<file path="src/rtl/fabric2_pkg.sv">
// fabric2_pkg: OCP encodings, FSM state and grant types shared by the fabric v2 slave port.
package fabric2_pkg;
  localparam logic [2:0] OCP_CMD_IDLE  = 3'b000;
  localparam logic [2:0] OCP_CMD_WRITE = 3'b001;
  localparam logic [2:0] OCP_CMD_READ  = 3'b010;
  localparam logic [1:0] OCP_RESP_NULL = 2'b00;
  localparam logic [1:0] OCP_RESP_DVA  = 2'b01;
  localparam logic [1:0] OCP_RESP_ERR  = 2'b11;
  typedef enum logic [1:0] {ST_IDLE = 2'd0, ST_CMD = 2'd1, ST_RESP = 2'd2} state_t;
  typedef enum logic {GNT_I = 1'b0, GNT_D = 1'b1} gnt_t;
  function automatic logic is_req(input logic [2:0] cmd);
    return (cmd == OCP_CMD_READ) || (cmd == OCP_CMD_WRITE);
  endfunction
endpackage

</file>
<file path="src/rtl/fabric2_rr_arb2.sv">
// fabric2_rr_arb2: two-requester round-robin picker; on conflict the master not granted last wins.
module fabric2_rr_arb2
  import fabric2_pkg::*;
(
  input  logic req_i,
  input  logic req_d,
  input  gnt_t last_grant,
  output logic gnt_d
);
  assign gnt_d = req_d & (~req_i | (last_grant == GNT_I));
endmodule

</file>
<file path="src/rtl/fabric2_slave_port.sv">
// fabric2_slave_port: merges the I and D OCP masters onto one slave, returning each response to its issuer.
module fabric2_slave_port
  import fabric2_pkg::*;
#(
  parameter int ADDR_WIDTH = 32,
  parameter int DATA_WIDTH = 32,
  parameter int BE_WIDTH   = 4
) (
  input  logic                  clk,
  input  logic                  nrst,
  input  logic [ADDR_WIDTH-1:0] i_I_MAddr,
  input  logic [2:0]            i_I_MCmd,
  input  logic [DATA_WIDTH-1:0] i_I_MData,
  input  logic [BE_WIDTH-1:0]   i_I_MByteEn,
  output logic                  o_I_SCmdAccept,
  output logic [DATA_WIDTH-1:0] o_I_SData,
  output logic [1:0]            o_I_SResp,
  input  logic [ADDR_WIDTH-1:0] i_D_MAddr,
  input  logic [2:0]            i_D_MCmd,
  input  logic [DATA_WIDTH-1:0] i_D_MData,
  input  logic [BE_WIDTH-1:0]   i_D_MByteEn,
  output logic                  o_D_SCmdAccept,
  output logic [DATA_WIDTH-1:0] o_D_SData,
  output logic [1:0]            o_D_SResp,
  output logic [ADDR_WIDTH-1:0] o_S_MAddr,
  output logic [2:0]            o_S_MCmd,
  output logic [DATA_WIDTH-1:0] o_S_MData,
  output logic [BE_WIDTH-1:0]   o_S_MByteEn,
  input  logic                  i_S_SCmdAccept,
  input  logic [DATA_WIDTH-1:0] i_S_SData,
  input  logic [1:0]            i_S_SResp
);
  state_t state, state_nx;
  gnt_t   gnt, last_grant;
  logic   req_i, req_d, gnt_d;
  logic   sel_d, in_cmd, acc, fwd, has_resp;
  assign req_i = is_req(i_I_MCmd);
  assign req_d = is_req(i_D_MCmd);
  fabric2_rr_arb2 u_arb (
    .req_i      (req_i),
    .req_d      (req_d),
    .last_grant (last_grant),
    .gnt_d      (gnt_d)
  );
  always_ff @(posedge clk or negedge nrst) begin
    if (!nrst) begin
      state      <= ST_IDLE;
      gnt        <= GNT_I;
      last_grant <= GNT_I;
    end else begin
      state <= state_nx;
      if (state == ST_IDLE) gnt <= gnt_d ? GNT_D : GNT_I;
      if (acc) last_grant <= gnt;
    end
  end
  // The response path is open in RESP, and in CMD only on the accept cycle so a same-cycle reply reaches the master.
  always_comb begin
    sel_d    = (gnt == GNT_D);
    in_cmd   = (state == ST_CMD);
    acc      = in_cmd & i_S_SCmdAccept;
    fwd      = (state == ST_RESP) | acc;
    has_resp = (i_S_SResp != OCP_RESP_NULL);
    state_nx = (state == ST_IDLE) ? ((req_i | req_d) ? ST_CMD : ST_IDLE) :
               (state == ST_CMD)  ? (i_S_SCmdAccept ? (has_resp ? ST_IDLE : ST_RESP) : ST_CMD) :
               (state == ST_RESP) ? (has_resp ? ST_IDLE : ST_RESP) : ST_IDLE;
    o_S_MCmd       = in_cmd ? (sel_d ? i_D_MCmd    : i_I_MCmd)    : OCP_CMD_IDLE;
    o_S_MAddr      = in_cmd ? (sel_d ? i_D_MAddr   : i_I_MAddr)   : '0;
    o_S_MData      = in_cmd ? (sel_d ? i_D_MData   : i_I_MData)   : '0;
    o_S_MByteEn    = in_cmd ? (sel_d ? i_D_MByteEn : i_I_MByteEn) : '0;
    o_I_SCmdAccept = acc & ~sel_d;
    o_D_SCmdAccept = acc & sel_d;
    o_I_SResp      = (fwd & ~sel_d) ? i_S_SResp : OCP_RESP_NULL;
    o_D_SResp      = (fwd &  sel_d) ? i_S_SResp : OCP_RESP_NULL;
    o_I_SData      = (fwd & ~sel_d) ? i_S_SData : '0;
    o_D_SData      = (fwd &  sel_d) ? i_S_SData : '0;
  end
endmodule
</file>
<file path="config.mk">
export PLATFORM = ihp-sg13g2
export DESIGN_NAME = fabric2_slave_port
export DESIGN_NICKNAME = d
export VERILOG_FILES = /design/src/rtl/fabric2_pkg.sv /design/src/rtl/fabric2_rr_arb2.sv /design/src/rtl/fabric2_slave_port.sv
export SDC_FILE = /design/constraint.sdc
export NUM_CORES = 1
export LEC_CHECK = 0
export BUFFER_PORTS_ARGS = -buffer_cell sg13g2_buf_2
export CAP_MARGIN = 10
export CORE_ASPECT_RATIO = 1.5
export CORE_UTILIZATION = 34
export CTS_BUF_LIST = sg13g2_buf_4 sg13g2_buf_8
export DETAILED_ROUTE_END_ITERATION = 12
export PLACE_DENSITY = 0.89
export SYNTH_ARGS = -nofsm -noshare
export SYNTH_HDL_FRONTEND = slang
export SYNTH_SLANG_ARGS = --single-unit
</file>
<file path="constraint.sdc">
create_clock -name clk -period 1.73 [get_ports clk]
set_input_delay 0.173 -clock clk [delete_from_list [all_inputs] [get_ports clk]]
set_output_delay 0.173 -clock clk [all_outputs]
set_load 0.02 [all_outputs]
</file>
==> results of run 1 <==
cell type report:
class / count / area, µm² / area share (%)
sequential: 4 / 196 / 3.27
inverter: 2 / 12.7 / 0.212
timing repair buffer: 363 / 3230 / 54.0
multi-input combinational: 301 / 2500 / 41.8
clock buffer: 3 / 43.5 / 0.727
routing by layer:
| layer | wire length [µm] | part of all wire (%) |
|---|---|---|
| Metal5 | 0 | 0 |
| Metal2 | 8010 | 46 |
| Metal3 | 8530 | 49 |
| Metal4 | 841 | 4.8 |
final timing paths:
check | end | cells after the start | slack [ns] | from
worst max-delay path | o_D_SData[16] | 7 | 0.17 | state[0]
worst min-delay path | state[0] | 1 | 0.22 | nrst
max in group asynchronous | last_grant | 1 | 1.49 | nrst
worst max register to register | last_grant | 5 | 0.84 | state[0]
worst min register to register | last_grant | 1 | 0.32 | last_grant
min in group clk | state[1] | 3 | 0.22 | i_S_SResp[1]
state kept, by name (all words and copies together) (netlist names):
| register | cells |
|---|---|
| last_grant | 1 |
| gnt | 1 |
| state | 2 |
cells in the final DEF, fill, tap and decap left out:
cell,n
buf_2,324
nand2_1,142
a21oi_1,72
and2_1,69
buf_1,38
buf_4,4
dfrbpq_1,4
nor2_1,3
o21ai_1,3
nand2b_1,2
a21oi_2,2
inv_2,1
inv_1,1
xor2_1,1
a22oi_1,1
xnor2_1,1
or4_1,1
nand3b_1,1
or2_1,1
nor2b_1,1
a21o_1,1
cell families after synthesis:
family,Yosys count
buf+inv,33
xor+xnor,2
compound gates,79
flops,4
simple gates,220
report_power, final:
group	internal (µW)	switching (µW)
Combinational	610	963
Clock	62.8	24.1
Sequential	159	21.6
Total	833	1010
stage by stage:
step	hold WS, ns	cells
2_1_floorplan	0.270	338
6_report	0.220	673
5_1_grt	0.216	673
4_1_cts	0.217	671
3_3_place_gp	0.314	667
3_5_place_dp	0.306	668
what timing repair did:
action / 4_1_cts / 5_1_grt
setup buffers: 0 / 2
endpoints found under the setup margin: 0 / 5
resized for setup: 0 / 0
==> results.md, run 1 <==
* Unique cell type count in the Yosys netlist at 22
* CP Cell Sequence: nand3b_1, buf_4, a21oi_2, buf_1, buf_1, and2_1, buf_2
* Post-layout minimum cycle time at 1.56 ns
* Tap cells at 0
* Layout Skew at 0.00164 ns
* Antenna fix cells at 0
* Metal4 Track Usage GR at less than 1%
* Total GRT Usage at between 10% and 20%
* Setup TNS at 0 ns
* CTS buffer count at 3
* Status: complete, no violations
* Die area at roughly 17000 µm²
* Post-Syn Instances at roughly 340
* Routability cong. at around 0.65
* Die X at about 110 µm
* Synth Net Count at roughly 520
* TritonRoute pass-1 iters at 4
* Final WS setup at between 0.15 and 0.2 ns
* Synth area leader: nand2_1
* YS warnings at 1
* Clk root buf: buf_4
* Fin util at 68.7%
* Crit path largest cell delay at around 0.24 ns
* Critical-path top delay cell: dfrbpq_1
* Commonest cells in the netlist: 142 x nand2_1, 72 x a21oi_1, 69 x and2_1, 21 x buf_1, 6 x buf_8
* Post-DR wirelength/cell at between 20 and 30 µm
* Crit-path most repeated cell: buf_1
* Max-fanout violation count at 0
* CP delay by family, top: buffers and inverters
* Cell Area, Synth at roughly 3000 µm²
* Simple logic cell fraction of the synthesized area at a little under three fifths
* XOR/XNOR Fraction of Synth Area at 0.952%
* Post-layout instance area at approximately 6000 µm²
* Pre-CTS setup slack at about 0.29 ns
* Initial antenna violation count at 0
* Slew headroom at 91.6%
* Routing usage on Metal2 at approximately a third
* Final WL at 17400 µm
* Critical path fanouts, max at 8
* Initial Utilization at 35.0%
* Clock sink count at 4
* H-Tree Depth at 1
* Final Hold Fails at 0
* Initial drt markers at 230
* Mux share of post-synthesis cell area at 0%
* Final setup viols at 0
* Avg Vias per Cell at 4.99
* Ports at 320
* Yosys top cell area share at between 30% and 40%
* Slew Viols, Final at 0
* Max Cap Viol at 0
* Critical Path Start Type: register
* Number of global-route vias before repair at roughly 3200
* Post-CTS Hold Buffers at 0
* Global-route wire length before repair at about 24000 µm
* CTS clock-pin slew for the worst setup and hold paths at approximately 0.030 ns
* Synthesized area per cell at approximately 9.0 µm²
* Residual DRC count at 0
* Worst Tran Pin Value at 0.210 ns
* Largest family of logic cells by synthesized area: simple AND/OR/NAND/NOR gates
* Vias at between 3000 and 4000
* Buffers added on ports at 319
* Gr ovfl total at 0
* Pwr dens at between 300 and 400 nW/µm²
* VDD IR-drop max at 0.00612 V
* Critical Path AT at ~1.4 ns
* DRT antenna net count at 0
* RSZ-0062 raised after global routing: no
* Clock Latency Late Sink at around 0.15 ns
* GRT busiest layer: Metal2
* Die Ht at ~150 µm
* Count leader, synth: nand2_1
* Layout cell share with drive strength beyond 1 at between 40% and 50%
* Final worst path period share at 90.2%
* Ys flop type: dfrbpq_1
* CTS tree: built
* Post-synthesis sequential area ratio at 6.43%
* Leak at between 0.2 and 0.25 µW
* DP HPWL at ~16000 µm
* Layout area overhead at 96.4%
* Final nets at around 850
* Clock Tree Buf Depth at 2
* Max Clk Rate at roughly 640 MHz
* Worst endpoint required time at 1.56 ns
* HP Class: input pin to async pin
* Register bit total from synthesis at 4
* Ranking of synthesized cells by area: nand2_1 34%, a21oi_1 21%, and2_1 21%
* Cell Area, Placed at 5920 µm²
* Largest net degree at the start of global routing at 9
* FILL cells at approximately 480
* Setup crit end kind: primary output
* Bufs and invs on worst path at 4
* Area fraction in compound gates after synthesis at about a quarter
* Total power at between 1500 and 2000 µW
* CP Class: register to primary output
* Core Area at just under 9000 µm²
* # rows at 30
* Metal3 usage at between 20% and 30%
No activity file was read; power rests on OpenSTA's default activity.
==> run 2, diff against run 1 <==
--- a/config.mk
+++ b/config.mk
@@ -14,4 +14,5 @@
 export PLACE_DENSITY = 0.89
 export SYNTH_ARGS = -nofsm -noshare
 export SYNTH_HDL_FRONTEND = slang
+export SYNTH_HIERARCHICAL = 1
 export SYNTH_SLANG_ARGS = --single-unit
==> results.md, run 2 <==
* Commonest non-fill, non-tap cells in the layout: 321 x buf_2, 143 x nand2_1, 72 x a21oi_1, 68 x and2_1, 43 x buf_1
* Top flop regs: state (2), gnt (1), last_grant (1)
* Layout area overhead at 95.8%
* Layout Skew at between 0.00003 and 0.00004 ns
* Tap cells at 0
* Die area at approximately 17000 µm²
* Buffers added on ports at 319
* Post-DR wirelength/cell at 24.8 µm
* Critical-path top delay cell: nand3b_1
* Largest register FFs at 2
* Post-layout minimum cycle time at around 1.6 ns
* Commonest cells in the netlist: 143 x nand2_1, 72 x a21oi_1, 68 x and2_1, 22 x buf_1
* Setup crit end kind: primary output
* Max-fanout violation count at 0
* Leak at about 0.21 µW
* DP HPWL at 15400 µm
* Gr ovfl total at 0
* Clk root buf: buf_4
* Fin util at between 60% and 70%
* Clock Latency Late Sink at roughly 0.15 ns
* Post-CTS Hold Buffers at 0
* RSZ-0062 raised after global routing: no
* Post-synthesis sequential area ratio at ~6.4%
* Pwr dens at 305 nW/µm²
* Residual DRC count at 0
* Die X at 112 µm
* Yosys top cell area share at around a third
* Critical path fanouts, max at 8
* Hold slack at roughly 0.22 ns
* Final Hold Fails at 0
* Final nets at about 860
* Critical Path AT at between 1 and 1.5 ns
* Ports at 320
* VDD IR-drop max at between 0.006 and 0.007 V
* CTS resizes at 0
* Crit path largest cell delay at roughly 0.25 ns
* Unique cell type count in the Yosys netlist at 20
* Post-Syn Instances at 340
* Slew Viols, Final at 0
* Initial drt markers at between 150 and 200
* Synth area leader: nand2_1
* Clock sink count at 4
* Initial Utilization at a little over a third
* Ranking of synthesized cells by area: nand2_1 34%, a21oi_1 21%, and2_1 20%
* # rows at 30
* Register bit total from synthesis at 4
* Routability cong. at about 0.67
* CP Class: register to primary output
* Global-route wire length before repair at 23700 µm
* Flop-to-flop setup slack at about 0.90 ns
* Commonest non-fill, non-tap cell in the layout: buf_2
* Status: complete, no violations
* Vias at roughly 3300
* Slew headroom at around 90%
* CTS clock-pin slew for the worst setup and hold paths at approximately 0.03 ns
* Final worst path period share at between 90% and 100%
* H-Tree Depth at 1
* Final WL at 16800 µm
* HP Class: input pin to async pin
* Setup TNS at 0 ns
* Largest net degree at the start of global routing at 9
* Die Ht at roughly 150 µm
* Worst endpoint required time at about 1.6 ns
* Setup bufs post-CTS at 0
* Top reg by flops: state
* CTS tree: built
* TritonRoute pass-1 iters at 4
* Avg Vias per Cell at between 4 and 5
* Final WS setup at between 0.15 and 0.2 ns
* Count leader, synth: nand2_1
* CTS buffer count at 3
* Critical Path Start Type: register
* Max Cap Viol at 0
* Total GRT Usage at 12.7%
* Synth Net Count at just over 500
* Ys flop type: dfrbpq_1
* Crit-path most repeated cell: buf_1
* Reg2reg start: state[0]
* Number of global-route vias before repair at approximately 3100
* FILL cells at just under 500
* Bufs and invs on worst path at 3
* CP delay by family, top: buffers and inverters
* Worst Reg-to-Reg Cells at 3
* Final setup viols at 0
* YS warnings at 4
* Layout cell share with drive strength beyond 1 at 48.5%
* Max Clk Rate at ~630 MHz
* Pre-CTS setup slack at between 0.3 and 0.4 ns
* Antenna fix cells at 0
* Cell Area, Synth at just over 3000 µm²
* Clock Tree Buf Depth at 2
* DRT antenna net count at 0
* Capture point of the worst reg-to-reg path: last_grant
* Synthesized area per cell at between 9 and 10 µm²
* CP Cell Sequence: nand3b_1, a21oi_2, buf_1, buf_1, and2_1, buf_2
* Worst Tran Pin Value at around 0.24 ns
* Total power at roughly 1800 µW
* Initial antenna violation count at 0
* Core Area at approximately 8700 µm²
run 2: kinds of logic (layout without fill, tap and decap cells):
kind of cell	Yosys count	count (layout)	synth area share, %
buffers and inverters	33	369	11.3
DFF	4	4	6.40
xor gates and xnor gates	2	2	0.948
and+or+nand+nor	224	224	57.9
AOI/OAI and AO/OA	77	77	23.5
run 2: metal layers:
layer / vias up / routed length [µm] / track usage [%]
Metal4: 0 / 703 / 0
Metal1: 1750 / - / -
Metal2: 1474 / 8370 / 31.7
Metal3: 113 / 7720 / 20.0
Metal5: - / 0 / 0
run 2: worst max path at each step:
stage	depth (start not counted)	slack (ns)	end	from
finish	6	0.15	o_D_SData[29]	state[0]
global route	6	0.02	o_D_SData[15]	state[0]
CTS	6	0.14	o_D_SData[29]	state[0]
detailed placement	6	0.31	o_D_SData[29]	state[0]
global placement	7	0.39	o_S_MAddr[27]	gnt
floorplan	5	0.75	o_D_SData[10]	state[0]
run 2: area by class of cell:
type                            count  area, µm²  area share (%)
Timing Repair Buffer              364       3220            53.8
Multi-Input combinational cell    303       2520            42.0
Inverter                            2       12.7           0.212
Clock buffer                        3       43.5           0.726
Sequential cell                     4        196            3.27
run 2: worst reg2reg max path, stage by stage, from the launching register on:
cell      delay [ns]
dfrbpq_1        0.23
nand3b_1        0.25
nor2_1          0.13
a21o_1          0.10
run 2: metrics by stage:
step                std cells  area, µm²
finish                    676       6000
global route              676       6000
CTS                       676       6000
detailed placement        673       5950
global placement          673       5950
floorplan                 340       3060
run 2: report_power, final:
group	internal [µW]	switching, µW	total, µW
Combinational	603	959	1560
Sequential	160	20.9	181
Clock	62.8	24.1	87.1
==> run 3, diff against run 2 <==
--- a/config.mk
+++ b/config.mk
@@ -7,7 +7,6 @@
 export LEC_CHECK = 0
 export BUFFER_PORTS_ARGS = -buffer_cell sg13g2_buf_2
 export CAP_MARGIN = 10
-export CORE_ASPECT_RATIO = 1.5
 export CORE_UTILIZATION = 34
 export CTS_BUF_LIST = sg13g2_buf_4 sg13g2_buf_8
 export DETAILED_ROUTE_END_ITERATION = 12
==> constraint.sdc (replaced) <==
create_clock -name clk -period 1.9 [get_ports clk]
set_input_delay 0.19 -clock clk [delete_from_list [all_inputs] [get_ports clk]]
set_output_delay 0.19 -clock clk [all_outputs]
set_load 0.02 [all_outputs]
==> results.md, run 3 (synthesis gave the netlist of run 2 again) <==
* Final WS setup at 0.281 ns
* Commonest non-fill, non-tap cells in the layout: 319 x buf_2, 143 x nand2_1, 72 x a21oi_1, 68 x and2_1, 44 x buf_1
* Gr ovfl total at 0
* Routability cong. at roughly 0.65
* Initial drt markers at roughly 260
* Critical-path top delay cell: nand3b_1
* CTS clock-pin slew for the worst setup and hold paths at roughly 0.030 ns
* CTS resizes at 0
* CTS buffer count at 3
* Antenna fix cells at 0
* Sw Ratio at approximately 55%
* Final Hold Fails at 0
* Critical Path Start Type: register
* Core Area at between 8000 and 9000 µm²
* Setup TNS at 0 ns
* Layout Skew at between 0.001 and 0.0015 ns
* Top reg by flops: state
* Post-DR wirelength/cell at between 20 and 30 µm
* WL Metal3 at 7660 µm
* Reg2reg start: state[1]
* Commonest non-fill, non-tap cell in the layout: buf_2
* Pwr dens at 280 nW/µm²
* Vias at 3397
* Largest net degree at the start of global routing at 9
* Cell Area, Placed at 5940 µm²
* Clk root buf: buf_4
* H-Tree Depth at 1
* Max Cap Viol at 0
* Final setup viols at 0
* Clock Tree Buf Depth at 2
* DP HPWL at 15900 µm
* # rows at 24
* Critical path launch point: state[0]
* Crit-path most repeated cell: buf_1
* Leak at ~0.21 µW
* Pre-CTS setup slack at approximately 0.44 ns
* Number of global-route vias before repair at around 3200
* Largest register FFs at 2
* Layout area overhead at 95.4%
* RSZ-0062 raised after global routing: no
* NetSw at between 900 and 1000 µW
* Top flop regs: state (2), gnt (1), last_grant (1)
* Crit path largest cell delay at around 0.26 ns
* Initial antenna violation count at 0
* Avg Vias per Cell at just over 5
* Critical path fanouts, max at 8
* Final worst path period share at a little under nine tenths
* Initial Utilization at a little over a third
* VDD IR-drop max at roughly 0.0048 V
* Ports at 320
* Wl on Metal2 at 9160 µm
* Clock sink count at 4
* Post-layout instance area at approximately 6000 µm²
* Final nets at between 800 and 900
* Critical Path AT at approximately 1.4 ns
* CP Class: register to primary output
* Total GRT Usage at a little over an eighth
* Clock Latency Late Sink at around 0.15 ns
* Worst Tran Pin Value at 0.255 ns
* Max Clk Rate at 618 MHz
* HP Class: input pin to register
* DRT antenna net count at 0
* Die Ht at ~130 µm
* TritonRoute pass-1 iters at 4
* Setup bufs post-CTS at 0
* Layout cell share with drive strength beyond 1 at around half
* Buffers added on ports at 319
* Combinational share of power at a little under nine tenths
* CTS tree: built
* CP Cell Sequence: nand3b_1, a21oi_2, buf_1, buf_1, and2_1, buf_2
* HP Start: i_S_SResp[1]
* Part of the power in registers at a little under a tenth
* Global-route wire length before repair at ~25000 µm
* Clock share of power at about 4.8%
* Max-fanout violation count at 0
* Setup crit end kind: primary output
* Worst endpoint required time at 1.71 ns
* Total power at roughly 1700 µW
* Die X at 130 µm
* Tap cells at 0
* Slew Viols, Final at 0
* Residual DRC count at 0
* Slew headroom at between 80% and 90%
* Hold slack at roughly 0.23 ns
* Post-layout minimum cycle time at around 1.6 ns
* Metal4 wire len at 634 µm
* Final WL at 17500 µm
* Int Pwr at approximately 750 µW
* Post-CTS Hold Buffers at 0
* Die area at roughly 17000 µm²
* Status: complete, no violations
-- run 3: cell type report --
class / count / area [µm²]
clock buffer: 3 / 43.5
fill: 475 / 2590
inverter: 2 / 12.7
multi-input combinational: 303 / 2520
sequential: 4 / 196
timing repair buffer: 363 / 3210
-- run 3: worst paths after layout --
check	slack, ns	depth (start not counted)	to
worst max-delay path	0.28	6	o_I_SData[20]
worst min-delay path	0.23	3	state[1]
worst max register to register	1.00	4	state[0]
worst min register to register	0.35	1	last_grant
max in group asynchronous	1.64	1	state[1]
min in group asynchronous	0.24	1	gnt
-- run 3: critical path: cells and delay by family, from the launching register on --
| kind | cells | cell delay [ns] |
|---|---|---|
| buffers and inverters | 3 | 0.47 |
| AO/OA/AOI/OAI | 1 | 0.19 |
| AND/OR/NAND/NOR | 2 | 0.39 |
| flip-flops | 1 | 0.22 |
-- run 3: stage by stage --
step,instances,util [%]
6_report,675,69.8
5_1_grt,675,69.8
4_1_cts,675,69.8
3_5_place_dp,672,69.3
3_3_place_gp,672,69.3
2_1_floorplan,340,-
-- run 3: power groups by stage --
stage,combinational [µW],sequential (µW),clock (µW)
2_1_floorplan,822,155,0
3_3_place_gp,1390,160,0
3_5_place_dp,1420,162,0
4_1_cts,1430,161,81.5
5_1_grt,1550,164,86.1
6_report,1430,161,80.1
-- run 3: layer usage --
layer / track usage, % / part of all wire, % / vias to the layer above
Metal1: - / - / 1749
Metal2: 34.3 / 52 / 1548
Metal3: 20.2 / 44 / 98
Metal4: 0.358 / 3.6 / 2
Metal5: 0 / 0.046 / -
